$ cat src/rtl/sram_mff_pkg.sv
`default_nettype none
// ============================================================================
// Module      : sram_mff_pkg
// Description : Shared constants, pointer/flag types and the flag helper for
//               the multi-channel SRAM FIFO pointer controller.
// Revision    : 1.0 - initial release
// ============================================================================
package sram_mff_pkg;

  // Default geometry: two channels sharing an 18-bit SRAM address space
  localparam int c_num_ch      = 2;
  localparam int c_ch_w        = 1;
  localparam int c_ch_addr_w   = 17;
  localparam int c_sram_addr_w = c_ch_w + c_ch_addr_w;
  localparam int c_cnt_w       = c_ch_addr_w + 1;
  localparam int c_ch_depth    = 1 << c_ch_addr_w;

  // Pointer layout: wrap bit above the in-region word address
  typedef struct packed {
    logic                   wrap;
    logic [c_ch_addr_w-1:0] addr;
  } mff_ptr_t;

  // Per-channel status flags
  typedef struct packed {
    logic empty;
    logic full;
    logic aempty;
    logic afull;
  } mff_flags_t;

  // Flags for a given occupancy; operands are zero-extended to 32 bits so
  // one function serves every channel-depth configuration.
  function automatic mff_flags_t mff_calc_flags(
    input logic [31:0] occ,
    input int unsigned ch_addr_w,
    input logic [31:0] aempty_th,
    input logic [31:0] afull_th
  );
    mff_flags_t f;
    f.empty  = (occ == 32'd0);
    f.full   = (occ == (32'd1 << ch_addr_w));
    f.aempty = (occ <= aempty_th);
    f.afull  = (occ >= afull_th);
    return f;
  endfunction

endpackage
`default_nettype wire

$ cat src/rtl/sram_mff_ch_ptr.sv
`default_nettype none
// ============================================================================
// Module      : sram_mff_ch_ptr
// Description : One FIFO channel: wrap-bit read/write pointers, flush,
//               occupancy and registered status flags.
// Revision    : 1.0 - initial release
// ============================================================================
module sram_mff_ch_ptr
  import sram_mff_pkg::*;
#(
  parameter int P_CH_ADDR_W = c_ch_addr_w,
  parameter int P_CNT_W     = c_cnt_w
) (
  input  logic                   clk_ir,
  input  logic                   rst_il,
  input  logic                   inc_wr_ih,
  input  logic                   inc_rd_ih,
  input  logic                   flush_ih,
  input  logic [P_CNT_W-1:0]     aempty_thresh_id,
  input  logic [P_CNT_W-1:0]     afull_thresh_id,
  output logic [P_CH_ADDR_W-1:0] wr_addr_od,
  output logic [P_CH_ADDR_W-1:0] rd_addr_od,
  output logic [P_CNT_W-1:0]     occ_od,
  output logic                   empty_oh,
  output logic                   full_oh,
  output logic                   aempty_oh,
  output logic                   afull_oh
);

  localparam logic [P_CNT_W-1:0] c_ptr_one = {{(P_CNT_W-1){1'b0}}, 1'b1};

  logic [P_CNT_W-1:0] r_wr_ptr;
  logic [P_CNT_W-1:0] r_rd_ptr;
  logic [P_CNT_W-1:0] r_occ;
  logic               r_empty;
  logic               r_full;
  logic               r_aempty;
  logic               r_afull;

  logic [P_CNT_W-1:0] w_wr_ptr_next;
  logic [P_CNT_W-1:0] w_rd_ptr_next;
  logic [P_CNT_W-1:0] w_occ_next;
  mff_flags_t         w_flags_next;

  // Next pointers; flush snaps the read pointer onto the post-write pointer,
  // so a write landing in the same cycle is discarded along with the rest.
  always_comb begin
    w_wr_ptr_next = r_wr_ptr;
    if (inc_wr_ih) begin
      w_wr_ptr_next = r_wr_ptr + c_ptr_one;
    end
    w_rd_ptr_next = r_rd_ptr;
    if (flush_ih) begin
      w_rd_ptr_next = w_wr_ptr_next;
    end else if (inc_rd_ih) begin
      w_rd_ptr_next = r_rd_ptr + c_ptr_one;
    end
    w_occ_next   = w_wr_ptr_next - w_rd_ptr_next;
    w_flags_next = mff_calc_flags(32'(w_occ_next), P_CH_ADDR_W,
                                  32'(aempty_thresh_id), 32'(afull_thresh_id));
  end

  // Register pointers, occupancy and flags from their next values
  always_ff @(posedge clk_ir) begin
    if (!rst_il) begin
      r_wr_ptr <= '0;
      r_rd_ptr <= '0;
      r_occ    <= '0;
      r_empty  <= 1'b1;
      r_full   <= 1'b0;
      r_aempty <= 1'b1;
      r_afull  <= 1'b0;
    end else begin
      r_wr_ptr <= w_wr_ptr_next;
      r_rd_ptr <= w_rd_ptr_next;
      r_occ    <= w_occ_next;
      r_empty  <= w_flags_next.empty;
      r_full   <= w_flags_next.full;
      r_aempty <= w_flags_next.aempty;
      r_afull  <= w_flags_next.afull;
    end
  end

  assign wr_addr_od = r_wr_ptr[P_CH_ADDR_W-1:0];
  assign rd_addr_od = r_rd_ptr[P_CH_ADDR_W-1:0];
  assign occ_od     = r_occ;
  assign empty_oh   = r_empty;
  assign full_oh    = r_full;
  assign aempty_oh  = r_aempty;
  assign afull_oh   = r_afull;

endmodule
`default_nettype wire

$ cat src/rtl/sram_mff_cntrlr.sv
`default_nettype none
// ============================================================================
// Module      : sram_mff_cntrlr
// Description : Multi-channel SRAM FIFO pointer controller. Splits one SRAM
//               into P_NUM_CH circular regions, decodes read/write acks and
//               supplies full SRAM addresses. Optional sticky overflow /
//               underflow status is enabled with SRAM_MFF_ERR_STATS_EN.
// Revision    : 1.0 - initial release
// ============================================================================
module sram_mff_cntrlr
  import sram_mff_pkg::*;
#(
  parameter int P_NUM_CH      = c_num_ch,
  parameter int P_CH_W        = c_ch_w,
  parameter int P_CH_ADDR_W   = c_ch_addr_w,
  parameter int P_SRAM_ADDR_W = c_sram_addr_w,
  parameter int P_CNT_W       = c_cnt_w
) (
  input  logic                          clk_ir,
  input  logic                          rst_il,
  input  logic                          wr_en_ih,
  input  logic [P_CH_W-1:0]             wr_ch_id,
  input  logic                          rd_en_ih,
  input  logic [P_CH_W-1:0]             rd_ch_id,
  input  logic [P_NUM_CH-1:0]           flush_ih,
  input  logic [P_CNT_W-1:0]            aempty_thresh_id,
  input  logic [P_CNT_W-1:0]            afull_thresh_id,
  output logic                          wr_ack_oh,
  output logic                          rd_ack_oh,
  output logic [P_SRAM_ADDR_W-1:0]      sram_wr_addr_od,
  output logic [P_SRAM_ADDR_W-1:0]      sram_rd_addr_od,
  output logic [P_NUM_CH-1:0]           empty_oh,
  output logic [P_NUM_CH-1:0]           full_oh,
  output logic [P_NUM_CH-1:0]           aempty_oh,
  output logic [P_NUM_CH-1:0]           afull_oh,
`ifdef SRAM_MFF_ERR_STATS_EN
  input  logic                          err_clr_ih,
  output logic [P_NUM_CH-1:0]           ovf_oh,
  output logic [P_NUM_CH-1:0]           udf_oh,
`endif
  output logic [P_NUM_CH*P_CNT_W-1:0]   occ_od
);

  logic [P_NUM_CH-1:0]    w_inc_wr;
  logic [P_NUM_CH-1:0]    w_inc_rd;
  logic [P_CH_ADDR_W-1:0] w_wr_addr [P_NUM_CH];
  logic [P_CH_ADDR_W-1:0] w_rd_addr [P_NUM_CH];

  // A full channel refuses writes even if it is read in the same cycle;
  // reads are refused on empty or while that channel is being flushed.
  assign wr_ack_oh = wr_en_ih & ~full_oh[wr_ch_id];
  assign rd_ack_oh = rd_en_ih & ~empty_oh[rd_ch_id] & ~flush_ih[rd_ch_id];

  // Steer accepted requests to the addressed channel only
  always_comb begin
    w_inc_wr           = '0;
    w_inc_rd           = '0;
    w_inc_wr[wr_ch_id] = wr_ack_oh;
    w_inc_rd[rd_ch_id] = rd_ack_oh;
  end

  // Channel id forms the region base; pointer selects the word inside it
  assign sram_wr_addr_od = {wr_ch_id, w_wr_addr[wr_ch_id]};
  assign sram_rd_addr_od = {rd_ch_id, w_rd_addr[rd_ch_id]};

  generate
    for (genvar c = 0; c < P_NUM_CH; c++) begin : g_ch
      sram_mff_ch_ptr #(
        .P_CH_ADDR_W (P_CH_ADDR_W),
        .P_CNT_W     (P_CNT_W)
      ) u_ch_ptr (
        .clk_ir           (clk_ir),
        .rst_il           (rst_il),
        .inc_wr_ih        (w_inc_wr[c]),
        .inc_rd_ih        (w_inc_rd[c]),
        .flush_ih         (flush_ih[c]),
        .aempty_thresh_id (aempty_thresh_id),
        .afull_thresh_id  (afull_thresh_id),
        .wr_addr_od       (w_wr_addr[c]),
        .rd_addr_od       (w_rd_addr[c]),
        .occ_od           (occ_od[c*P_CNT_W +: P_CNT_W]),
        .empty_oh         (empty_oh[c]),
        .full_oh          (full_oh[c]),
        .aempty_oh        (aempty_oh[c]),
        .afull_oh         (afull_oh[c])
      );
    end
  endgenerate

`ifdef SRAM_MFF_ERR_STATS_EN
  logic [P_NUM_CH-1:0] w_ovf_set;
  logic [P_NUM_CH-1:0] w_udf_set;
  logic [P_NUM_CH-1:0] r_ovf;
  logic [P_NUM_CH-1:0] r_udf;

  // Error events: write to a full channel, read to an empty or flushing one
  always_comb begin
    w_ovf_set           = '0;
    w_udf_set           = '0;
    w_ovf_set[wr_ch_id] = wr_en_ih & full_oh[wr_ch_id];
    w_udf_set[rd_ch_id] = rd_en_ih & (empty_oh[rd_ch_id] | flush_ih[rd_ch_id]);
  end

  // Sticky error bits; a new event outranks a simultaneous clear
  always_ff @(posedge clk_ir) begin
    if (!rst_il) begin
      r_ovf <= '0;
      r_udf <= '0;
    end else begin
      r_ovf <= (err_clr_ih ? '0 : r_ovf) | w_ovf_set;
      r_udf <= (err_clr_ih ? '0 : r_udf) | w_udf_set;
    end
  end

  assign ovf_oh = r_ovf;
  assign udf_oh = r_udf;
`endif

endmodule
`default_nettype wire
$ cat config.mk
export PLATFORM = ihp-sg13g2
export DESIGN_NAME = sram_mff_cntrlr
export DESIGN_NICKNAME = d
export VERILOG_FILES = /design/src/rtl/sram_mff_pkg.sv /design/src/rtl/sram_mff_ch_ptr.sv /design/src/rtl/sram_mff_cntrlr.sv
export SDC_FILE = /design/constraint.sdc
export NUM_CORES = 1
export LEC_CHECK = 0
export ABC_AREA = 1
export BUFFER_PORTS_ARGS = -buffer_cell sg13g2_buf_2
export CORE_MARGIN = 22
export CORE_UTILIZATION = 44
export DETAILED_ROUTE_END_ITERATION = 16
export GPL_TIMING_DRIVEN = 0
export SLEW_MARGIN = 5
export SYNTH_ARGS = -nofsm -noshare
export SYNTH_HDL_FRONTEND = slang
export SYNTH_HIERARCHICAL = 1
export SYNTH_SLANG_ARGS = --single-unit
$ cat constraint.sdc
create_clock -name clk_ir -period 5.1 [get_ports clk_ir]
set_input_delay 0.51 -clock clk_ir [delete_from_list [all_inputs] [get_ports clk_ir]]
set_output_delay 0.51 -clock clk_ir [all_outputs]
set_load 0.1 [all_outputs]
==> results_dict.tcl, run 1 <==
set metrics [dict create \
    io-pin-count 126 \
    critical_path.reg2reg.startpoint "g_ch[1].u_ch_ptr/full_oh" \
    max_cap_violations 0 \
    timing.fmax_mhz 259 \
    drc_errors 0 \
    yosysWarnings 5 \
    critical_path.startpoint "wr_ch_id" \
    initialDrtViolationCount 293 \
    antenna_cells 0 \
    num_tap_cells 0 \
    failed_checks "fanout limit" \
    timing.critical_path.to "g_ch[0].u_ch_ptr/afull_oh" \
    ctsHtreeMaxLevel 5 \
    vias_per_cell 5.29 \
    placement.cell_area_um2 17900 \
    ir_drop_mv 3.39 \
    setup-violations-final 0 \
    power_density_nw_per_um2 151 \
    fp.coreArea_um2 35000 \
    grt_pass1_wl_mm 55.9 \
    wirelength_per_cell_um 23.8 \
    syn_to_final_growth_pct 23.3 \
    worst_slew_pin_slew_ps 428 \
    route.vias.total 8369 \
    dr.pass1.iters 4 \
    hp-class "flip-flop to flip-flop" \
    holdBufCountCts 0 \
    numCtsBuffers 49 \
    grt_start_max_net_pins 17 \
    final-max-slew-violation-count 0 \
    post_layout_min_period_ps 3850 \
    worst_setup_path_start_kind "input port" \
    vias_in_the_first_global_route 8231 \
    total_leakage_power_nw 1070 \
    fanout_violations 1 \
    die_area_um2 54400 \
    setup.reg_to_reg.worst_slack_ps 1580 \
    timing.critical_path.max_delay_family "simple AND/OR/NAND/NOR gates" \
    p_sw_mw 0.639 \
    worstPathRequired_ps 5350 \
    clk_latency_ps 370 \
    end_kind "flip-flop" \
    postSynthAreaPerCell_um2 12.5 \
    grt_util_all_layers_pct 9.16 \
    reg2regPathDepth 29 \
    die_width_um 233 \
    numPortBuffers 123 \
    synth_cells 1261 \
    ys_types 35 \
    worst-path-max-fanout 8 \
    final_net_count 1615 \
    worst-endpoint-arrival_ps 4110 \
    timing.rr.end "g_ch[0].u_ch_ptr/afull_oh" \
    post-cts-setup-buffer-count 0 \
    cp_class "input port to flip-flop" \
    globalplace.congestion 0.588 \
    number_of_synthesized_register_bits 116 \
    globalRoute.totalOverflow 0 \
    power_report.internal_total_mw 2.29 \
    power_frac_clock_pct 45.2 \
    antenna_found_initial 0 \
    clkSinkCount 116 \
    cts.reportedPaths.clkPinSlew_ps 20 \
    drt.antenna.violating_nets 0 \
    dp_hpwl_mm 31.3 \
    initial_utilization_pct 45.0 \
    layout_worst_path_cycle_share_pct 75.6 \
    cts-root-to-sink-buffers 3 \
    outcome "finished with violations" \
    clock-skew-final_ps 6.30 \
    drive_gt1_share_pct 18.4 \
    unrepaired_setup_endpoints_after_global_routing "no" \
    cts_tree "built" \
    seq_power_share_pct 43.3 \
    finalHoldViolations 0 \
    timing.critical_path.mode_cell "sg13g2_nor2_1" \
    p_total_mw 2.93 \
    share_comb_of_total_power_pct 11.5 \
    final_cell_area_um2 19400 \
    filler_cell_count 2097 \
    path_depth 31 \
    syn-cell-area_um2 15800 \
    critPathBufInv 4 \
    clock-root-buffer "sg13g2_buf_8" \
    synth.yosys.seq_area_share_pct 36.1 \
    drt_wl_total_mm 37.7 \
    setup_tns_ps 0 \
    timing.max_slew.rel_slack_pct 82.9 \
    placement_rows 49 \
    power.share.switching_pct 21.8 \
    timing.critical_path.slowest_stage_cell "sg13g2_nor3_1" \
    floorplan.die.height_um 233 \
    timing.critical_path.slowest_cell_delay_ps 370 \
    cts-resized-gates 0 \
]
-- logic make-up after synthesis --
family	Yosys count	synth area share, %
xor+xnor	62	5.71
mux	34	4.02
simple gates	653	34.8
buf+inv	252	10.6
other cells	2	0.0921
compound gates	142	8.66
flops	116	36.1
-- cell usage after synthesis, drive strengths merged --
master  count  area share, %
a21o        2           0.16
a21oi      79            4.8
a22oi      14           0.96
and2       16           0.92
buf        96            5.1
dfrbpq    116             36
inv       156            5.5
mux2       34            4.0
nand2     249             12
nand2b     34            2.0
nand3      78            4.5
nand3b      4           0.32
nand4       2           0.14
nor2      185            9.0
nor2b      38            2.6
nor3       41            2.7
nor4        2           0.14
o21ai      47            2.7
or2         4           0.25
tiehi       2          0.092
xnor2      44            4.1
xor2       18            1.7
-- flip-flops by register name, indices dropped and copies added (netlist names) --
register and cells:
g_ch.u_ch_ptr/aempty_oh 2, g_ch.u_ch_ptr/afull_oh 2, g_ch.u_ch_ptr/empty_oh 2, g_ch.u_ch_ptr/full_oh 2
g_ch.u_ch_ptr/occ_od 36, g_ch.u_ch_ptr/r_rd_ptr 36, g_ch.u_ch_ptr/r_wr_ptr 36
-- worst register-to-register path: cells and delay by family, from the launching register on --
kind / cells / stage delay, ps
simple gates: 21 / 2260
compound gates: 4 / 450
xor+xnor: 2 / 390
flops: 1 / 170
buf+inv: 2 / 130
-- area by class of cell --
cell class                      instances  area (um^2)  area share (%)
Sequential cell                       116         5680            29.2
Timing Repair Buffer                  145         1280            6.57
Tie cell                              116          842            4.33
Multi-Input combinational cell        891         8390            43.2
Clock buffer                           49         1500            7.74
Inverter                              156          869            4.47
Clock inverter                         12         65.3           0.336
Buffer                                 96          804            4.14
-- power by group through the flow --
stage	logic [mW]	clock network [mW]	registers, mW
2_1_floorplan	0.175	0	1.34
3_3_place_gp	0.325	0	1.28
3_5_place_dp	0.335	0	1.28
4_1_cts	0.337	1.33	1.27
5_1_grt	0.368	1.38	1.27
6_report	0.337	1.33	1.27
-- cell usage in the layout, fill, tap and decap left out, types with 14 or more instances in the layout --
cell	n
sg13g2_nand2_1	216
sg13g2_nor2_1	163
sg13g2_inv_1	157
sg13g2_buf_2	127
sg13g2_dfrbpq_1	116
sg13g2_tiehi	116
sg13g2_buf_1	110
sg13g2_nand3_1	78
sg13g2_a21oi_1	71
sg13g2_o21ai_1	47
sg13g2_xnor2_1	44
sg13g2_buf_8	34
sg13g2_nand2_2	33
sg13g2_nor3_1	33
sg13g2_nand2b_1	32
sg13g2_mux2_1	25
sg13g2_nor2b_1	22
sg13g2_nor2_2	22
sg13g2_buf_16	18
sg13g2_xor2_1	18
sg13g2_nor2b_2	16
sg13g2_and2_1	16
sg13g2_a22oi_1	14
-- worst min-delay path by stage --
stage | startpoint | to | slack [ps] | cells past startpoint
2_1_floorplan | g_ch[0].u_ch_ptr/r_wr_ptr[12] | g_ch[0].u_ch_ptr/r_wr_ptr[12] | 330 | 2
3_3_place_gp | g_ch[0].u_ch_ptr/r_wr_ptr[12] | g_ch[0].u_ch_ptr/r_wr_ptr[12] | 350 | 2
3_5_place_dp | g_ch[1].u_ch_ptr/r_wr_ptr[12] | g_ch[1].u_ch_ptr/r_wr_ptr[12] | 360 | 2
4_1_cts | g_ch[1].u_ch_ptr/r_wr_ptr[12] | g_ch[1].u_ch_ptr/r_wr_ptr[12] | 360 | 2
5_1_grt | afull_thresh_id[17] | g_ch[0].u_ch_ptr/afull_oh | 380 | 3
6_report | g_ch[1].u_ch_ptr/r_wr_ptr[12] | g_ch[1].u_ch_ptr/r_wr_ptr[12] | 360 | 2
-- routing by layer --
metal | vias to the layer above | global-route usage [%] | wire length (um)
Metal3 | 151 | 15.1 | 17000
Metal5 | - | 0 | 4
Metal2 | 3700 | 22.1 | 19800
Metal4 | 2 | 0.145 | 913
Metal1 | 4516 | - | -
-- through the flow --
| step | std cells | util [%] | worst slack (ps) | hold slack (ps) |
|---|---|---|---|---|
| final | 1581 | 55.5 | 1250 | 364 |
| after global placement | 1498 | 50.5 | 1290 | 352 |
| after detailed placement | 1520 | 51.0 | 911 | 358 |
| after floorplan | 1375 | - | 1960 | 327 |
| after CTS | 1581 | 55.5 | 1290 | 365 |
| after global routing | 1581 | 55.5 | 843 | 382 |
No activity file was read; power rests on OpenSTA's default activity.
==> inputs of run 2 (changes only) <==
==> constraint.sdc (replaced) <==
create_clock -name clk_ir -period 3.9 [get_ports clk_ir]
set_input_delay 0.39 -clock clk_ir [delete_from_list [all_inputs] [get_ports clk_ir]]
set_output_delay 0.39 -clock clk_ir [all_outputs]
set_load 0.1 [all_outputs]
==> run 2 against run 1 <==
  * The run still ends with fanout limit unresolved
  * Clock power increased by 30%
  * Die area unchanged
  * Non-clock buffer count increased by 3
  * Sequential power increased by 31%
  * Critical path type unchanged
  * Highest routed layer unchanged
==> results_dict.tcl, run 2 (same netlist as run 1, synthesis figures left out) <==
set metrics [dict create \
    clkSinkCount 116 \
    detailroute.wirelength.metal3_mm 17.0 \
    holdBufCountCts 0 \
    ir_drop_mv 4.43 \
    initial_utilization_pct 45.0 \
    clock-skew-final_ps 6.32 \
    p_total_mw 3.84 \
    wirelength_per_cell_um 23.8 \
    io-pin-count 126 \
    timing.rr.end "g_ch[1].u_ch_ptr/empty_oh" \
    total_leakage_power_nw 1070 \
    syn_to_final_growth_pct 23.5 \
    worst_slew_pin_slew_ps 416 \
    critical_path.reg2reg.startpoint "g_ch[0].u_ch_ptr/empty_oh" \
    floorplan.die.height_um 233 \
    final_cell_mix "sg13g2_nand2_1 (216), sg13g2_nor2_1 (163), sg13g2_inv_1 (157)" \
    max_cap_violations 0 \
    hp-class "input port to flip-flop" \
    timing.max_slew.rel_slack_pct 83.4 \
    filler_cell_count 2096 \
    numPortBuffers 123 \
    numCtsBuffers 49 \
    cts_tree "built" \
    reg2regPathDepth 26 \
    layout_worst_path_cycle_share_pct 92.0 \
    wirelength_metal2_mm 19.6 \
    drt_wl_total_mm 37.7 \
    clock-root-buffer "sg13g2_buf_8" \
    setup-violations-final 0 \
    grt_start_max_net_pins 17 \
    globalplace.congestion 0.588 \
    holdPathEnd "g_ch[0].u_ch_ptr/afull_oh" \
    setup.reg_to_reg.worst_slack_ps 360 \
    ctsHtreeMaxLevel 5 \
    vias_per_cell 5.30 \
    drc_errors 0 \
    unrepaired_setup_endpoints_after_global_routing "yes" \
    final_common_cell "sg13g2_nand2_1" \
    vias_in_the_first_global_route 8231 \
    final_net_count 1618 \
    fp.coreArea_um2 35000 \
    dp_hpwl_mm 31.3 \
    cp_class "input port to flip-flop" \
    final-instance-count-excl-fill 1584 \
    worstHoldStart "afull_thresh_id[17]" \
    cts-root-to-sink-buffers 3 \
    clk_latency_ps 370 \
    end_kind "flip-flop" \
    grt_pass1_wl_mm 55.9 \
    worstPathRequired_ps 4150 \
    drive_gt1_share_pct 18.6 \
    placement_rows 49 \
    final_critical_path_setup_slack_ps 311 \
    setup_tns_ps 0 \
    antenna_cells 0 \
    worst-path-max-fanout 8 \
    post_layout_min_period_ps 3590 \
    num_tap_cells 0 \
    timing.fmax_mhz 279 \
    outcome "finished with violations" \
    globalRoute.totalOverflow 0 \
    antenna_found_initial 0 \
    cts.reportedPaths.clkPinSlew_ps 20 \
    die_width_um 233 \
    worst-endpoint-arrival_ps 3830 \
    initialDrtViolationCount 322 \
    failed_checks "fanout limit" \
    finalHoldViolations 0 \
    holdPathStages 3 \
    final-max-slew-violation-count 0 \
    dp_worst_setup_slack_ps -169 \
    worst_setup_path_start_kind "input port" \
    detailroute.wirelength.metal4_mm 1.12 \
    route.vias.total 8397 \
    grt_util_all_layers_pct 9.16 \
    dr.pass1.iters 6 \
    die_area_um2 54400 \
    power_density_nw_per_um2 197 \
    dpl.cell_count 1520 \
    fanout_violations 1 \
    drt.antenna.violating_nets 0 \
]
==> run 2: cell count changes in the layout (fill, tap and decap cells not counted) <==
| cell | before | now |
|---|---|---|
| sg13g2_nor3_2 | 8 | 9 |
| sg13g2_buf_2 | 127 | 129 |
| sg13g2_buf_1 | 110 | 111 |
| sg13g2_nor3_1 | 33 | 32 |
==> run 2: through the flow <==
step	hold WS, ps	utilization (%)	instance area [um^2]
global placement	352	50.5	17700
CTS	256	55.5	19400
finish	273	55.6	19500
floorplan	327	-	16600
detailed placement	358	51.0	17900
global route	262	55.6	19500
==> run 2: worst max-delay path by stage <==
stage	startpoint	to	slack, ps
finish	rd_ch_id	g_ch[1].u_ch_ptr/empty_oh	310
floorplan	wr_ch_id	g_ch[0].u_ch_ptr/aempty_oh	880
detailed placement	rd_ch_id	g_ch[1].u_ch_ptr/empty_oh	-170
CTS	rd_ch_id	g_ch[0].u_ch_ptr/aempty_oh	210
global route	wr_ch_id	g_ch[0].u_ch_ptr/afull_oh	-10
global placement	wr_ch_id	g_ch[0].u_ch_ptr/aempty_oh	210
==> run 2: area by class of cell <==
type | instances | area [um^2] | share of cell area [%]
multi-input combinational | 891 | 8390 | 43.1
sequential | 116 | 5680 | 29.2
clock buffer | 49 | 1500 | 7.73
timing repair buffer | 148 | 1300 | 6.68
inverter | 156 | 869 | 4.47
tie | 116 | 842 | 4.33
buffer | 96 | 804 | 4.13
clock inverter | 12 | 65.3 | 0.336
==> run 2: routing by layer <==
| metal | vias to the layer above | global-route usage (%) | share of wire (%) |
|---|---|---|---|
| Metal1 | 4517 | - | - |
| Metal2 | 3721 | 22.1 | 52 |
| Metal3 | 157 | 15.1 | 45 |
| Metal4 | 2 | 0.145 | 3.0 |
| Metal5 | - | 0 | 0.082 |
==> run 2: critical path, stage by stage <==
cell            delay [ps]
sg13g2_buf_2            90
sg13g2_buf_16           90
sg13g2_buf_2           170
sg13g2_buf_16          120
sg13g2_nor2b_1         180
sg13g2_nand3_1         190
sg13g2_nor2b_2         120
sg13g2_nand2_2          90
sg13g2_nor2_2           90
sg13g2_o21ai_1          70
sg13g2_a21oi_1         130
sg13g2_nor3_1           90
sg13g2_nor2b_1         220
sg13g2_nand3_1         160
sg13g2_nand2_1          80
sg13g2_nand2_1          60
sg13g2_nand2_1          50
sg13g2_nand3_1         170
sg13g2_nand2_1         120
sg13g2_nand3_1         210
sg13g2_nand2_1         130
sg13g2_inv_1            80
sg13g2_nor3_1          150
sg13g2_nand3_1         140
sg13g2_nor3_2          230
sg13g2_a21o_1          170
==> run 2: where the power goes <==
part | internal, mW | switching, mW | total (mW)
Combinational | 0.128 | 0.314 | 0.442
Sequential | 1.65 | 0.0115 | 1.66
Clock | 1.22 | 0.510 | 1.73
==> run 2: repair_timing <==
action	CTS	global route
setup buffers	0	3
endpoints found under the setup margin	0	10
resized for setup	0	3
==> inputs of run 3 (changes only) <==
--- a/config.mk
+++ b/config.mk
@@ -7,6 +7,7 @@
 export LEC_CHECK = 0
 export ABC_AREA = 1
 export BUFFER_PORTS_ARGS = -buffer_cell sg13g2_buf_2
+export CORE_ASPECT_RATIO = 2
 export CORE_MARGIN = 22
 export CORE_UTILIZATION = 44
 export DETAILED_ROUTE_END_ITERATION = 16
==> run 3 against run 2 <==
  * The flow still finishes with violations (fanout limit)
  * Design area barely moved
  * Wire length rose by 4.2%
  * First-iteration DRC count rose by 41%
  * Worst hold slack improved by 6.2 ps
  * Setup slack got worse by 3.2 ps
  * Sequential share of layout area barely moved
  * Via count rose by 1.0%
  * Total power rose by 0.19%
  * Non-clock buffer count fell by 1
  * Clock skew rose by 3.5 ps
  * Cell count barely moved
==> results_dict.tcl, run 3 (same netlist as run 1, synthesis figures left out) <==
set metrics [dict create \
    placement_rows 70 \
    hold_ws_ps 279 \
    power_report.internal_total_mw 3.00 \
    seq_power_share_pct 43.2 \
    drt.antenna.violating_nets 0 \
    die_area_um2 55400 \
    unrepaired_setup_endpoints_after_global_routing "no" \
    worst-path-max-fanout 8 \
    route.vias.total 8485 \
    dp_worst_setup_slack_ps -203 \
    share_comb_of_total_power_pct 11.6 \
    initial_utilization_pct 44.6 \
    timing.max_slew.rel_slack_pct 83.7 \
    globalplace.congestion 0.555 \
    worstPathRequired_ps 4150 \
    setup-violations-final 0 \
    globalRoute.totalOverflow 0 \
    end_kind "flip-flop" \
    grt_util_all_layers_pct 9.64 \
    placement.cell_area_um2 17900 \
    outcome "finished with violations" \
    clk_latency_ps 370 \
    p_total_mw 3.85 \
    numPortBuffers 123 \
    antenna_found_initial 0 \
    cp_class "input port to flip-flop" \
    timing.critical_path.mode_cell "sg13g2_nand2_2" \
    cts_tree "built" \
    ctsHtreeMaxLevel 5 \
    max_cap_violations 0 \
    final_critical_path_setup_slack_ps 308 \
    hp-class "input port to flip-flop" \
    finalHoldViolations 0 \
    ir_drop_mv 7.13 \
    final-max-slew-violation-count 0 \
    vias_per_cell 5.36 \
    initialDrtViolationCount 453 \
    drt_wl_total_mm 39.3 \
    cts.reportedPaths.clkPinSlew_ps 30 \
    final_cell_area_um2 19500 \
    fp.coreArea_um2 35300 \
    final-instance-count-excl-fill 1583 \
    worst-endpoint-arrival_ps 3840 \
    dpl.cell_count 1520 \
    power.share.switching_pct 21.9 \
    power_frac_clock_pct 45.3 \
    timing.fmax_mhz 278 \
    syn_to_final_growth_pct 23.6 \
    timing.critical_path.slowest_cell_delay_ps 330 \
    grt_start_max_net_pins 17 \
    floorplan.die.height_um 312 \
    num_tap_cells 0 \
    clock-root-buffer "sg13g2_buf_8" \
    post_layout_min_period_ps 3590 \
    final_cell_mix "sg13g2_nand2_1 (216), sg13g2_nor2_1 (163), sg13g2_inv_1 (157)" \
    p_sw_mw 0.841 \
    clkSinkCount 116 \
    fanout_violations 1 \
    dr.pass1.iters 4 \
    worst_setup_path_start_kind "input port" \
    power_density_nw_per_um2 198 \
    layout_worst_path_cycle_share_pct 92.1 \
    wirelength_per_cell_um 24.8 \
    vias_in_the_first_global_route 8154 \
    worst_slew_pin_slew_ps 409 \
    final_net_count 1617 \
    total_leakage_power_nw 1080 \
    grt_pass1_wl_mm 57.8 \
    timing.critical_path.slowest_stage_cell "sg13g2_xnor2_1" \
    io-pin-count 126 \
    cts-root-to-sink-buffers 3 \
    failed_checks "fanout limit" \
    final_common_cell "sg13g2_nand2_1" \
    die_width_um 178 \
    clock-skew-final_ps 9.82 \
    setup_tns_ps 0 \
    utilization_pct 55.1 \
    numCtsBuffers 49 \
    antenna_cells 0 \
    drive_gt1_share_pct 18.6 \
    drc_errors 0 \
    dp_hpwl_mm 32.3 \
]
-- run 3: cell count changes in the layout (fill, tap and decap cells not counted) --
cell,change
sg13g2_buf_1,-2
sg13g2_buf_8,+1
-- run 3: what timing repair did --
item / CTS / global route
setup endpoints to repair: 0 / 9
setup buffers: 0 / 2
gates resized for setup: 0 / 3
hold buffers: 0 / 0
-- run 3: power groups by stage --
stage,logic (mW),clock network [mW],registers [mW]
2_1_floorplan,0.229,0,1.75
3_3_place_gp,0.432,0,1.67
3_5_place_dp,0.443,0,1.67
4_1_cts,0.445,1.75,1.66
5_1_grt,0.486,1.82,1.66
6_report,0.446,1.74,1.66
-- run 3: critical path: cells and delay by family --
family	cells	cell delay [ps]
and+or+nand+nor	24	2110
buffers and inverters	5	540
AOI/OAI and AO/OA	4	470
xor gates and xnor gates	1	330
-- run 3: final cells by class --
cell class | count | area (um^2)
flip-flops and latches | 116 | 5680
inverters | 156 | 869
plain buffers | 96 | 804
clock buffers | 49 | 1500
tie cells | 116 | 842
fillers | 2140 | 15800
repair buffers | 147 | 1310
clock inverters | 12 | 65.3
multi-input cells | 891 | 8390
-- run 3: metal layers --
metal / global-route usage, % / up-vias / routed length (um)
Metal1: - / 4531 / -
Metal2: 26.8 / 3695 / 22400
Metal3: 12.7 / 257 / 14600
Metal4: 0.676 / 2 / 2350
Metal5: 0 / - / 40
-- run 3: worst paths after layout --
check	slack [ps]	start	cells past startpoint	endpoint
worst max-delay path	310	rd_ch_id	34	g_ch[1].u_ch_ptr/aempty_oh
worst min-delay path	280	afull_thresh_id[17]	3	g_ch[1].u_ch_ptr/afull_oh
worst max register to register	380	g_ch[1].u_ch_ptr/empty_oh	34	g_ch[1].u_ch_ptr/aempty_oh
worst min register to register	370	g_ch[0].u_ch_ptr/r_wr_ptr[12]	2	g_ch[0].u_ch_ptr/r_wr_ptr[12]
